`src/rtl/tpm_loc_pkg.sv`:
```
// tpm_loc_pkg: shared types, widths and helper functions for the TPM locality arbiter.
`default_nettype none

package tpm_loc_pkg;

  localparam int         LOC_W    = 3;
  localparam logic [7:0] LOC_NONE = 8'h00;

  typedef enum logic [1:0] {
    S_IDLE   = 2'd0,
    S_ACTIVE = 2'd1,
    S_DRAIN  = 2'd2
  } state_t;

  function automatic logic [7:0] loc_onehot(input logic [LOC_W-1:0] idx);
    return 8'h01 << idx;
  endfunction

endpackage

`default_nettype wire

```
`src/rtl/tpm_loc_prio_enc.sv`:
```
// tpm_loc_prio_enc: finds the highest set bit of an N-bit vector.
`default_nettype none

module tpm_loc_prio_enc
  import tpm_loc_pkg::*;
#(
  parameter int N = 5
) (
  input  logic [N-1:0]     vec,
  output logic             valid,
  output logic [LOC_W-1:0] idx
);

  always_comb begin
    idx = '0;
    for (int i = 0; i < N; i++) begin
      if (vec[i]) idx = LOC_W'(i);
    end
  end

  assign valid = |vec;

endmodule

`default_nettype wire

```
`src/rtl/tpm_locality_arbiter.sv`:
```
// tpm_locality_arbiter: decides which TPM locality owns the register space and CRB.
// Seize support is built only when TPM_LOC_SEIZE_EN is defined.
`default_nettype none

module tpm_locality_arbiter
  import tpm_loc_pkg::*;
#(
  parameter int NUM_LOC = 5
) (
  input  logic               clock,
  input  logic               reset_n,
  input  logic [NUM_LOC-1:0] req_use,
  input  logic [NUM_LOC-1:0] relinquish,
  input  logic [NUM_LOC-1:0] seize,
  input  logic [NUM_LOC-1:0] clear_seized,
  input  logic               busy,
  output logic               active_valid,
  output logic [LOC_W-1:0]   active_loc,
  output logic [7:0]         locality_out,
  output logic [NUM_LOC-1:0] pending,
  output logic [NUM_LOC-1:0] been_seized,
  output logic               grant_pulse
);

  state_t             state_q, state_d;
  logic [LOC_W-1:0]   own_q, own_d;
  logic [NUM_LOC-1:0] pend_q, pend_d;
  logic [NUM_LOC-1:0] pend_avail;
  logic               pend_v;
  logic [LOC_W-1:0]   pend_idx;
  logic               rel_own;
  logic               handover;
  logic               tgt_v;
  logic [LOC_W-1:0]   tgt_idx;
  logic               seized_handover;
  logic               sz_cand_v;
  logic [LOC_W-1:0]   sz_cand_idx;
  logic               rel_seen_eff;

  // A request cancelled in the same cycle must not be granted.
  assign pend_avail = pend_q & ~relinquish;

  tpm_loc_prio_enc #(.N(NUM_LOC)) u_pend_enc (
    .vec   (pend_avail),
    .valid (pend_v),
    .idx   (pend_idx)
  );

`ifdef TPM_LOC_SEIZE_EN
  logic [NUM_LOC-1:0] sz_vec;
  logic               sz_v;
  logic [LOC_W-1:0]   sz_idx;
  logic               sz_lat_v;
  logic [LOC_W-1:0]   sz_lat_idx;
  logic               rel_seen_q;
  logic [NUM_LOC-1:0] been_q;

  always_comb begin
    sz_vec = '0;
    for (int i = 0; i < NUM_LOC; i++) begin
      sz_vec[i] = seize[i] && (state_q != S_IDLE) && (LOC_W'(i) > own_q);
    end
  end

  tpm_loc_prio_enc #(.N(NUM_LOC)) u_seize_enc (
    .vec   (sz_vec),
    .valid (sz_v),
    .idx   (sz_idx)
  );

  always_comb begin
    sz_cand_v   = sz_lat_v;
    sz_cand_idx = sz_lat_idx;
    if (sz_v && (!sz_lat_v || sz_idx > sz_lat_idx)) begin
      sz_cand_v   = 1'b1;
      sz_cand_idx = sz_idx;
    end
  end

  assign rel_seen_eff = rel_seen_q | rel_own;

  always_ff @(posedge clock) begin
    if (!reset_n) begin
      sz_lat_v   <= 1'b0;
      sz_lat_idx <= '0;
      rel_seen_q <= 1'b0;
      been_q     <= '0;
    end else begin
      if (handover || state_d != S_DRAIN) begin
        sz_lat_v   <= 1'b0;
        sz_lat_idx <= '0;
        rel_seen_q <= 1'b0;
      end else begin
        sz_lat_v   <= sz_cand_v;
        sz_lat_idx <= sz_cand_idx;
        rel_seen_q <= rel_seen_eff;
      end
      // A seize in the same cycle as a clear leaves the bit set.
      for (int i = 0; i < NUM_LOC; i++) begin
        if (seized_handover && own_q == LOC_W'(i)) been_q[i] <= 1'b1;
        else if (clear_seized[i])                  been_q[i] <= 1'b0;
      end
    end
  end

  assign been_seized = been_q;
`else
  logic unused_seize;
  assign unused_seize = ^{seize, clear_seized};
  assign sz_cand_v    = 1'b0;
  assign sz_cand_idx  = '0;
  assign rel_seen_eff = 1'b0;
  assign been_seized  = '0;
`endif

  always_comb begin
    state_d         = state_q;
    own_d           = own_q;
    pend_d          = pend_q;
    rel_own         = 1'b0;
    handover        = 1'b0;
    tgt_v           = 1'b0;
    tgt_idx         = '0;
    seized_handover = 1'b0;

    for (int i = 0; i < NUM_LOC; i++) begin
      if ((state_q != S_IDLE) && (own_q == LOC_W'(i))) begin
        rel_own = rel_own | relinquish[i];
      end else if (relinquish[i]) begin
        pend_d[i] = 1'b0;
      end else if (req_use[i]) begin
        pend_d[i] = 1'b1;
      end
    end

    case (state_q)
      S_IDLE:   handover = pend_v;
      S_ACTIVE: begin
        if (rel_own || sz_cand_v) begin
          if (busy) state_d  = S_DRAIN;
          else      handover = 1'b1;
        end
      end
      S_DRAIN:  handover = !busy;
      default:  state_d = S_IDLE;
    endcase

    if (handover) begin
      if (sz_cand_v) begin
        tgt_v           = 1'b1;
        tgt_idx         = sz_cand_idx;
        seized_handover = !rel_seen_eff;
      end else if (pend_v) begin
        tgt_v   = 1'b1;
        tgt_idx = pend_idx;
      end
      state_d = tgt_v ? S_ACTIVE : S_IDLE;
      own_d   = tgt_idx;
      for (int i = 0; i < NUM_LOC; i++) begin
        if (tgt_v && tgt_idx == LOC_W'(i)) pend_d[i] = 1'b0;
      end
    end
  end

  // Status outputs trail the ownership register by one cycle.
  always_ff @(posedge clock) begin
    if (!reset_n) begin
      state_q      <= S_IDLE;
      own_q        <= '0;
      pend_q       <= '0;
      active_valid <= 1'b0;
      active_loc   <= '0;
      locality_out <= LOC_NONE;
      grant_pulse  <= 1'b0;
    end else begin
      state_q      <= state_d;
      own_q        <= own_d;
      pend_q       <= pend_d;
      active_valid <= (state_q != S_IDLE);
      active_loc   <= own_q;
      locality_out <= (state_q != S_IDLE) ? loc_onehot(own_q) : LOC_NONE;
      grant_pulse  <= ((state_q != S_IDLE) != active_valid) || (own_q != active_loc);
    end
  end

  assign pending = pend_q;

endmodule

`default_nettype wire

```
`config.mk`:
```
export PLATFORM = ihp-sg13g2
export DESIGN_NAME = tpm_locality_arbiter
export DESIGN_NICKNAME = d
export VERILOG_FILES = /design/src/rtl/tpm_loc_pkg.sv /design/src/rtl/tpm_loc_prio_enc.sv /design/src/rtl/tpm_locality_arbiter.sv
export SDC_FILE = /design/constraint.sdc
export NUM_CORES = 1
export LEC_CHECK = 0
export CORE_AREA = 18 18 81 84
export DETAILED_ROUTE_END_ITERATION = 7
export DIE_AREA = 0 0 99 102
export DONT_BUFFER_PORTS = 1
export PLACE_DENSITY = 0.76
export SLEW_MARGIN = 20
export SYNTH_ARGS = -nofsm -noshare
export SYNTH_HDL_FRONTEND = slang
export SYNTH_SLANG_ARGS = --single-unit
export TNS_END_PERCENT = 30
```
`constraint.sdc`:
```
create_clock -name clock -period 1.5 [get_ports clock]
set_input_delay 0.15 -clock clock [delete_from_list [all_inputs] [get_ports clock]]
set_output_delay 0.15 -clock clock [all_outputs]
set_load 0.01 [all_outputs]
```
`ihp-sg13g2_excerpts/config.mk`:
```
# Some lines of ihp-sg13g2/config.mk
# A value set with ?= is a default, which the design's own settings replace.
export DONT_USE_CELLS += \
sg13g2_lgcp_1 \
sg13g2_sighold \
sg13g2_slgcp_1 \
sg13g2_dfrbp_2
export IO_PLACER_V ?= Metal2
export IO_PLACER_H ?= Metal3
export CORE_MARGIN ?= 17.5
export PLACE_DENSITY ?= 0.65
export MIN_ROUTING_LAYER    ?= Metal2
export MAX_ROUTING_LAYER    ?= Metal5
```
`ihp-sg13g2_excerpts/tech.lef`:
```
# Some lines of ihp-sg13g2/lef/sg13g2_tech.lef
LAYER Metal1
  TYPE ROUTING ;
  DIRECTION HORIZONTAL ;
  PITCH 0.42 ;
  WIDTH 0.16 ;
END Metal1
LAYER Metal2
  TYPE ROUTING ;
  DIRECTION VERTICAL ;
  PITCH 0.48 ;
  WIDTH 0.20 ;
END Metal2
LAYER Metal3
  TYPE ROUTING ;
  DIRECTION HORIZONTAL ;
  PITCH 0.42 ;
  WIDTH 0.20 ;
END Metal3
LAYER Metal4
  TYPE ROUTING ;
  DIRECTION VERTICAL ;
  PITCH 0.48 ;
  WIDTH 0.20 ;
END Metal4
LAYER Metal5
  TYPE ROUTING ;
  DIRECTION HORIZONTAL ;
  PITCH 0.42 ;
  WIDTH 0.20 ;
END Metal5
# Some lines of ihp-sg13g2/lef/sg13g2_stdcell.lef
SITE CoreSite
  CLASS CORE ;
  SIZE 0.48 BY 3.78 ;
END CoreSite
```
`ihp-sg13g2_excerpts/setRC.tcl`:
```
# Some lines of ihp-sg13g2/setRC.tcl
# kohm/um and pF/um, for estimates until the routed wires are extracted.
set_layer_rc -layer Metal2 -resistance 2.53519E-03 -capacitance 1.69121E-04
set_layer_rc -layer Metal3 -resistance 1.54329E-03 -capacitance 1.82832E-04
set_layer_rc -layer Metal4 -resistance 6.31424E-04 -capacitance 1.66454E-04
set_layer_rc -layer Metal5 -resistance 6.84051E-04 -capacitance 8.57431E-05
set_wire_rc -signal -resistance 2.07259E-03 -capacitance 1.73072E-04
set_wire_rc -clock -resistance 2.48603E-03 -capacitance 1.44812E-04
```
`ihp-sg13g2_excerpts/cells.lib`:
```
/* Parts of the Liberty data used for synthesis and timing (excerpt, values as in the source).
   Cells: for some kinds of gate, the type with the most total area after synthesis. Some cells of
   the worst setup path after synthesis are included. Delay tables are given for some arcs of that
   path, cut to the rows and columns near its slews and loads. Where several tables fit an arc's
   edges, the slowest sets its delay; tables that set no delay on this path are left out. The other
   tables are samples, cut to their first index points. Other cells, attributes and tables are
   omitted. */
/* ihp-sg13g2/lib/sg13g2_stdcell_typ_1p20V_25C.lib */
library (sg13g2_stdcell_typ_1p20V_25C) {
  delay_model : table_lookup;
  capacitive_load_unit (1,pf);
  leakage_power_unit : "1pW";
  time_unit : "1ns";
  voltage_unit : "1V";
  nom_temperature : 25;
  nom_voltage : 1.2;
  operating_conditions (sg13g2_stdcell_typ_1p20V_25C) {
    process : 1;
    temperature : 25;
    voltage : 1.2;
  }
  lu_table_template (TIMING_DELAY_7x7ds1) {
    variable_1 : input_net_transition;
    variable_2 : total_output_net_capacitance;
  }
  power_lut_template (passive_POWER_7x1ds1) {
    variable_1 : input_transition_time;
  }
  cell (sg13g2_a221oi_1) {
    area : 14.5152;
    pin (Y) {
      direction : "output";
      function : "!((A1*A2)+(B1*B2)+C1)";
      timing () {
        related_pin : "B2";
        timing_sense : negative_unate;
        timing_type : combinational;
        when : "(A1 * !A2 * B1 * !C1)";
        cell_rise (TIMING_DELAY_7x7ds1) {
          index_1 ("0.0186, 0.0966, 0.174");
          index_2 ("0.001, 0.0234");
          values ( \
            "0.107336, 0.3069", \
            "0.136267, 0.33759", \
            "0.157489, 0.364341" \
          );
        }
      }
    }
    pin (A1) {
      direction : "input";
      capacitance : 0.00296655;
    }
    pin (A2) {
      direction : "input";
      capacitance : 0.00300247;
    }
    pin (B1) {
      direction : "input";
      capacitance : 0.00292453;
    }
    pin (B2) {
      direction : "input";
      capacitance : 0.00302059;
    }
    pin (C1) {
      direction : "input";
      capacitance : 0.0028559;
    }
  }
  cell (sg13g2_and3_1) {
    area : 12.7008;
    pin (X) {
      direction : "output";
      function : "(A*B*C)";
      timing () {
        related_pin : "C";
        timing_sense : positive_unate;
        timing_type : combinational;
        cell_fall (TIMING_DELAY_7x7ds1) {
          index_1 ("0.0186, 0.0966");
          index_2 ("0.001, 0.0234, 0.039");
          values ( \
            "0.0691248, 0.127808, 0.163167", \
            "0.107598, 0.167, 0.202496" \
          );
        }
      }
    }
    pin (A) {
      direction : "input";
      capacitance : 0.00253572;
    }
    pin (B) {
      direction : "input";
      capacitance : 0.00251441;
    }
    pin (C) {
      direction : "input";
      capacitance : 0.00252248;
    }
  }
  cell (sg13g2_buf_4) {
    area : 14.5152;
    pin (X) {
      direction : "output";
      function : "A";
      timing () {
        related_pin : "A";
        timing_sense : positive_unate;
        timing_type : combinational;
        cell_fall (TIMING_DELAY_7x7ds1) {
          index_1 ("0.0186, 0.0966");
          index_2 ("0.001, 0.0936");
          values ( \
            "0.0624446, 0.126646", \
            "0.0998451, 0.165055" \
          );
        }
      }
    }
    pin (A) {
      direction : "input";
      capacitance : 0.00370215;
    }
  }
  cell (sg13g2_buf_8) {
    area : 23.5872;
    pin (X) {
      direction : "output";
      function : "A";
      timing () {
        related_pin : "A";
        timing_sense : positive_unate;
        timing_type : combinational;
        cell_rise (TIMING_DELAY_7x7ds1) {
          index_1 ("0.0186, 0.0966");
          index_2 ("0.001, 0.1872");
          values ( \
            "0.0558704, 0.128711", \
            "0.0936785, 0.167695" \
          );
        }
      }
    }
    pin (A) {
      direction : "input";
      capacitance : 0.00856578;
    }
  }
  cell (sg13g2_dfrbpq_1) {
    area : 48.9888;
    cell_leakage_power : 510.516;
    pin (Q) {
      direction : "output";
      function : "IQ";
      timing () {
        related_pin : "CLK";
        timing_sense : non_unate;
        timing_type : rising_edge;
        cell_rise (TIMING_DELAY_7x7ds1) {
          index_1 ("0.0186, 0.0966");
          index_2 ("0.001, 0.0234, 0.039");
          values ( \
            "0.156312, 0.221556, 0.264872", \
            "0.193883, 0.259702, 0.303134" \
          );
        }
      }
    }
    pin (CLK) {
      direction : "input";
      capacitance : 0.00276968;
      internal_power () {
        rise_power (passive_POWER_7x1ds1) {
          index_1 ("0.0186, 0.0966, 0.174");
          values ( \
            "0.0110468, 0.0106605, 0.0106869" \
          );
        }
      }
    }
    pin (D) {
      direction : "input";
      capacitance : 0.00141962;
    }
    pin (RESET_B) {
      direction : "input";
      capacitance : 0.00508666;
    }
    ff (IQ,IQN) {
      clear : "RESET_B'";
      clocked_on : "CLK";
      next_state : "D";
    }
  }
  cell (sg13g2_mux4_1) {
    area : 38.1024;
    pin (X) {
      direction : "output";
      function : "(A0*(!S0*!S1))+(A1*(S0*!S1))+(A2*(!S0*S1))+(A3*(S0*S1))";
      timing () {
        related_pin : "S0";
        timing_sense : negative_unate;
        timing_type : combinational;
        when : "(A2 * !A3 * S1)";
        cell_fall (TIMING_DELAY_7x7ds1) {
          index_1 ("0.0186, 0.0966");
          index_2 ("0.001, 0.0234");
          values ( \
            "0.194835, 0.275779", \
            "0.234428, 0.315231" \
          );
        }
      }
    }
    pin (A0) {
      direction : "input";
      capacitance : 0.0027824;
    }
    pin (A1) {
      direction : "input";
      capacitance : 0.00275974;
    }
    pin (A2) {
      direction : "input";
      capacitance : 0.00278105;
    }
    pin (A3) {
      direction : "input";
      capacitance : 0.00284281;
    }
    pin (S0) {
      direction : "input";
      capacitance : 0.00824878;
    }
    pin (S1) {
      direction : "input";
      capacitance : 0.00501805;
    }
  }
  cell (sg13g2_nand2b_1) {
    area : 9.072;
    cell_leakage_power : 128.618;
    pin (Y) {
      direction : "output";
      function : "!(!A_N*B)";
    }
    pin (A_N) {
      direction : "input";
      capacitance : 0.00224218;
    }
    pin (B) {
      direction : "input";
      capacitance : 0.00302537;
    }
  }
  cell (sg13g2_nand4_1) {
    area : 10.8864;
    pin (Y) {
      direction : "output";
      function : "!(A*B*C*D)";
      timing () {
        related_pin : "D";
        timing_sense : negative_unate;
        timing_type : combinational;
        cell_fall (TIMING_DELAY_7x7ds1) {
          index_1 ("0.0186, 0.0966");
          index_2 ("0.001, 0.0234");
          values ( \
            "0.0829563, 0.26089", \
            "0.108794, 0.289985" \
          );
        }
      }
    }
    pin (A) {
      direction : "input";
      capacitance : 0.00287103;
    }
    pin (B) {
      direction : "input";
      capacitance : 0.00301034;
    }
    pin (C) {
      direction : "input";
      capacitance : 0.00302907;
    }
    pin (D) {
      direction : "input";
      capacitance : 0.00299934;
    }
  }
  cell (sg13g2_nor2_1) {
    area : 7.2576;
    cell_leakage_power : 82.9235;
    pin (Y) {
      direction : "output";
      function : "!(A+B)";
    }
    pin (A) {
      direction : "input";
      capacitance : 0.00304068;
    }
    pin (B) {
      direction : "input";
      capacitance : 0.00291906;
    }
  }
}
```
# == Yosys cells after proc, flatten, opt, wreduce, memory -nomap -nowiden ==
# Cells that the tools add are included.
# classes
n_eq_ne,15
shifts,1
muxes,42
bitwise_logic,6
reduce_logical,20
# op_table
cell,n
two-way mux 1 bit,31
"== test 3 x 2 -> 1 bit, second input constant",4
logical AND 1 bit,10
two-way mux 2 bit,5
two-way mux 3 bit,3
"<< shifter 1 x 3 -> 8 bit, first input constant",1
"== test 3 x 1 -> 1 bit, second input constant",2
"== test 3 bit, second input constant",2
zero test 3 bit,2
"!= test 3 bit, second input constant",2
bitwise AND 5 bit,1
two-way mux 5 bit,1
NOT 5 bit,1
OR reduction 5 bit,1
OR 1 bit,4
case mux 2 bit (2 select lines),1
!= test 3 bit,1
case mux 1 bit (3 select lines),1
AND reduction 3 bit,1
"== test 2 x 1 -> 1 bit, second input constant",1
"== test 2 bit, second input constant",1
zero test 2 bit,1
"!= test 2 x 1 -> 1 bit, second input constant",1
AND reduction 2 bit,1
5 further kinds,5
# word_totals
regBits,23

# == Longest topological paths before layout ==
# logic_depth
word_depth,18
depth_mapped,8
ltp_nobuf,5

# == Modules after synthesis ==
# From an unflattened synthesis, not the netlist that was laid out.
# unflattened
cells_unflattened,144
area_unflattened_um2,2278.8
# by_module_without_submodules
mod,n_inst,cells_per_inst,area_each_um2
tpm_locality_arbiter,1,136,2204.4
tpm_loc_prio_enc,1,8,74.4

# == Worst setup path before layout ==
# No wires, ideal clock.
# synth_path
kind,register -> register
start,register own_q[1]
end,register pend_q[0] (netlist: pending[0])
setup_ns,0.138
arrival_time_ns,0.923
slack_ns,0.439
stages_incl_launch_ff,8
path_buffers,2
period_less_slack_ns,1.061
cell_sequence,dfrbpq_1 -> buf_8 -> mux4_1 -> and3_1 -> nand2_1 -> nand4_1 -> buf_4 -> a221oi_1
# synth_via
elab_chain_len,14
elab_cells_between_ends,24
cone_classes,eq/ne (4); mux (10); bitwise (4); reduce/logical (6)
# synth_lines
element,line,text
from (decl),tpm_locality_arbiter.sv:26,"logic [LOC_W-1:0] own_q, own_d;"
from (signal assigned),tpm_locality_arbiter.sv:177,own_q <= own_d;
zero test 3 bit,tpm_locality_arbiter.sv:127,if ((state_q != S_IDLE) && (own_q == LOC_W'(i))) begin
logical AND 1 bit,tpm_locality_arbiter.sv:127,
two-way mux 1 bit,tpm_locality_arbiter.sv:127,
OR 1 bit,tpm_locality_arbiter.sv:128,rel_own = rel_own | relinquish[i];
two-way mux 1 bit,tpm_locality_arbiter.sv:127,
OR 1 bit,tpm_locality_arbiter.sv:128,
two-way mux 1 bit,tpm_locality_arbiter.sv:127,
OR 1 bit,tpm_locality_arbiter.sv:128,
two-way mux 1 bit,tpm_locality_arbiter.sv:127,
OR 1 bit,tpm_locality_arbiter.sv:128,
two-way mux 1 bit,tpm_locality_arbiter.sv:127,
two-way mux 1 bit,tpm_locality_arbiter.sv:139,if (rel_own || sz_cand_v) begin
case mux 1 bit (3 select lines),tpm_locality_arbiter.sv:136,case (state_q)
two-way mux 5 bit *,tpm_locality_arbiter.sv:148,if (handover) begin
to (signal assigned),tpm_locality_arbiter.sv:178,pend_q <= pend_d;
to (decl),tpm_locality_arbiter.sv:27,"logic [NUM_LOC-1:0] pend_q, pend_d;"
# Every way passes the cells marked *; elsewhere a longest branch is shown, timed or not.
# A chain may end at the register's enable or synchronous reset.

# == Worst setup path after layout ==
# layout_path
start,register own_q[1]
end,register state_q[1]
# layout_via
elab_chain_len,15
elab_cells_between_ends,26
cone_classes,eq/ne (7); mux (8); bitwise (4); reduce/logical (7)
# layout_lines
element,line,text
zero test 3 bit,tpm_locality_arbiter.sv:127,
logical AND 1 bit,tpm_locality_arbiter.sv:127,
two-way mux 1 bit,tpm_locality_arbiter.sv:127,
OR 1 bit,tpm_locality_arbiter.sv:128,
two-way mux 1 bit,tpm_locality_arbiter.sv:127,
OR 1 bit,tpm_locality_arbiter.sv:128,
two-way mux 1 bit,tpm_locality_arbiter.sv:127,
OR 1 bit,tpm_locality_arbiter.sv:128,
two-way mux 1 bit,tpm_locality_arbiter.sv:127,
OR 1 bit,tpm_locality_arbiter.sv:128,
two-way mux 1 bit *,tpm_locality_arbiter.sv:127,
two-way mux 1 bit,tpm_locality_arbiter.sv:139,
case mux 1 bit (3 select lines),tpm_locality_arbiter.sv:136,
!= test 3 bit (no source line) or != test 2 x 1 -> 1 bit (tied branches),-,
AND reduction 3 bit (no source line),-,
to (signal assigned),tpm_locality_arbiter.sv:176,state_q <= state_d;
to (decl),tpm_locality_arbiter.sv:25,"state_t state_q, state_d;"
# Marked as above.

# == Use of the excerpt's cells after synthesis ==
# synth_cell_usage
cell,n,area_um2
dfrbpq_1,23,1126.7
nand2b_1,14,127.0
nor2_1,16,116.1
a221oi_1,4,58.1
mux4_1,1,38.1
buf_4,2,29.0
and3_1,2,25.4
buf_8,1,23.6
nand4_1,1,10.9
other types (18),67,607.8
all cells,131,2162.8

# == Cell delays on the worst setup path before layout ==
# No wires, ideal clock.
# synth_launch
kind,register -> register
launch_clock_arrival_ns,0.0000
# synth_path_arcs
cell,arc,edge_in_out,in_slew_ns,fanout,output_load_pF,cell_delay_ns,out_arrival_ns
dfrbpq_1,CLK->Q,rise->rise,0.0000,1,0.0087,0.1698,0.1698
buf_8,A->X,rise->rise,0.0467,7,0.0290,0.0805,0.2503
mux4_1,S0->X,rise->fall,0.0291,1,0.0025,0.2055,0.4558
and3_1,C->X,fall->fall,0.0369,2,0.0057,0.0904,0.5462
nand2_1,B->Y,fall->rise,0.0305,1,0.0031,0.0367,0.5829
nand4_1,D->Y,rise->fall,0.0285,1,0.0036,0.1065,0.6894
buf_4,A->X,fall->fall,0.0854,8,0.0298,0.1147,0.8041
a221oi_1,B2->Y,fall->rise,0.0392,1,0.0014,0.1186,0.9228
# synth_capture
arrival_time_ns,0.9228
required_ns,1.3619
slack_ns,0.4391

==> results.toml <==
[logic_synthesis]
yosysWarnings = 1
syn_avg_cell_area_um2 = 16.5
netlist_area_mm2 = 0.00216
synth-seq-cells = 23
yosysUniqueCellTypes = 27
yosysSeqAreaShare_pct = 52.1
synth_ff_type = "dfrbpq_1"
synth_cells = 131

[layout]
final_layout_size_suffix_gt1_share_pct = 4.49
diodes = 0
syn2layout_area_growth_pct = 8.05
final_nets = 180
final_cells = 156

[power_and_ir_drop]
comb_power_share_pct = 8.7
leakagePower_nw = 110
p_clk_share_pct = 16.4
vdd.ir_drop.worst_v = 0.00476
p_total_w = 0.00116
sw_frac_of_total_pct = 17.1
p_seq_share_pct = 74.9
internal_power_w = 0.000965
power_density_mw_per_mm2 = 498
p_sw_w = 0.000199

[setup_path]
path_max_fanout = 7
crit_arrival_ps = 1490
critical_path_class = "register to register"
start_kind = "register"
r2r_cells = 6
reg2reg_slack_ps = 110
cp.required_ps = 1590
end_kind = "register"

[placed_design]
finalWeightedCongestion = 0.510
placed_cells_incl_taps = 148
dp_hpwl_mm = 2.89
portBuffers = 0

[die]
row_count = 17
start_util_pct = 53.9
die_w_um = 99
n_tap_cell = 0
core-area_mm2 = 0.00401
die_area_mm2 = 0.0101
ios = 46
die_h_um = 102

[cts]
cts_setup_buffers = 0
cts_buffers = 5
htree_levels = 2
cts_tree = "done"
ctsLongestPathBuffers = 2
insertion_delay_ps = 200
cts_root_buffer = "buf_2"
clkTransAtPathRegs_ps = 70
cts_sinks = 23

[route]
antenna_left = 0
wl_metal2_mm = 1.87
avgViaCountPerCell = 5.63
drtPass1Iterations = 4
drt_iter0_markers = 68
post_drt_wl_per_cell_um = 23.3
detailroute.wirelength.metal4_um = 114
finalWirelength_mm = 3.63
vias = 879
wl_metal3_mm = 1.65
route.detailed.drc = 0

[job]
drv_cap = 0

[global_routing]
grt_pass1_vias = 837
grt_pass1_wl_mm = 5.63
grt_start_max_net_pins = 12
grtUsageTotal_pct = 5.30
antenna_found_initial = 0
grt_overflow = 0

[timing]
fin_crit_ps = 1390
tns_ps = 0
worst_slew_pin_slew_ps = 237
drv_fanout = 0
rsz0062_at_grt = "false"
finalSetupViolCount = 0
slew_violations = 0
slew_headroom_pct = 90.6
fin_crit_sh_pct = 92.8
fmax_mhz = 718
fin_worst_skew_ps = 11.2
hold_violations = 0

[min_path]
min_path_type = "primary input to register"
holdPathStages = 2

[status]
status = "finished, final reports clean"
power groups by stage:
stage          sequential, W  clock (W)  combinational [W]
6_report            0.000872   0.000191           0.000101
5_1_grt             0.000871   0.000227           0.000115
4_1_cts             0.000872   0.000199          0.0000970
3_5_place_dp        0.000888          0          0.0000966
3_3_place_gp        0.000887          0          0.0000932
2_1_floorplan       0.000882          0          0.0000947
worst paths after layout:
kind	startpoint	endpoint
worst max-delay path	own_q[1]$_SDFFE_PN0P_	state_q[1]$_SDFFE_PN0P_
worst min-delay path	reset_n	pending[2]$_SDFF_PN0_
worst max register to register	own_q[1]$_SDFFE_PN0P_	state_q[1]$_SDFFE_PN0P_
worst min register to register	pending[1]$_SDFF_PN0_	pending[1]$_SDFF_PN0_
through the flow:
stage	hold slack (ps)	area (um^2)	util (%)	setup WS [ps]
CTS	23.2	2300	57.5	180
global placement	246	2250	56.2	235
finish	33.9	2340	58.3	108
detailed placement	247	2250	56.2	207
floorplan	246	2350	-	439
global route	13.3	2340	58.3	9.60
repair_timing:
action,CTS,global route
endpoints found under the setup margin,0,0
hold endpoints to repair,0,1
hold buffers,0,2
resized for setup,0,0
worst max-delay path, cell delays in order (launching register included):
cell and delay (ps):
dfrbpq_1 290, mux4_1 270, and3_1 100, a21oi_1 110, o21ai_1 80, and3_1 90
dlygate4sd3_1 360
cells in the mapped netlist (2+ instances only):
cell       n  area [um^2]
dfrbpq_1  23         1130
nor2_1    16          116
nand2b_1  14          127
o21ai_1   12          109
nand2_1   10         72.6
a21oi_1    8         72.6
buf_1      6         43.5
inv_1      6         32.7
a221oi_1   4         58.1
and2_1     3         27.2
mux2_1     3         54.4
nand3_1    3         27.2
nor3_1     3         27.2
or2_1      3         27.2
xor2_1     3         43.5
and3_1     2         25.4
buf_4      2         29.0
routing by layer:
metal | global-route usage, % | part of all wire (%) | vias to the layer above
Metal5 | 0 | 0 | -
Metal4 | 0 | 3.1 | 0
Metal3 | 8.58 | 45 | 26
Metal2 | 13.0 | 52 | 378
Metal1 | - | - | 475
final cells by class:
class,instances,area (um^2)
fillers,233,1670
flip-flops and latches,23,1130
multi-input cells,90,884
tie cells,28,203
clock buffers,5,45.4
repair buffers,3,39.9
inverters,6,32.7
clock inverters,1,5.44
cells in the final DEF, fill, tap and decap left out, drive strengths merged:
cell type,netlist,routed
dfrbpq,23,23
nor3,3,3
and2,3,3
o21ai,12,12
or2,4,4
nand2,10,10
a21oi,8,8
inv,6,7
nand3,3,3
a221oi,4,4
nand4,1,1
tielo,1,5
nand2b,14,14
xor2,3,3
tiehi,1,23
mux4,1,1
xnor2,1,1
mux2,3,3
nor2,16,16
nor2b,2,2
and3,2,2
dlygate4sd3,0,2
buf,10,6
kinds of logic (layout without fill, tap and decap cells):
| logic type | count (synthesis) | after routing | synth area share (%) |
|---|---|---|---|
| compound gates | 24 | 24 | 11.1 |
| xor+xnor | 4 | 4 | 2.68 |
| buf+inv | 16 | 15 | 6.38 |
| other cells | 2 | 28 | 0.671 |
| simple gates | 58 | 58 | 22.8 |
| mux | 4 | 4 | 4.28 |
| flops | 23 | 23 | 52.1 |
flip-flops by register name, summed over array words and instances (netlist names):
register      cells
active_valid      1
state_q           2
pending           5
locality_out      8
active_loc        3
own_q             3
grant_pulse       1
Note: power is estimated with default switching activity, not from simulation.
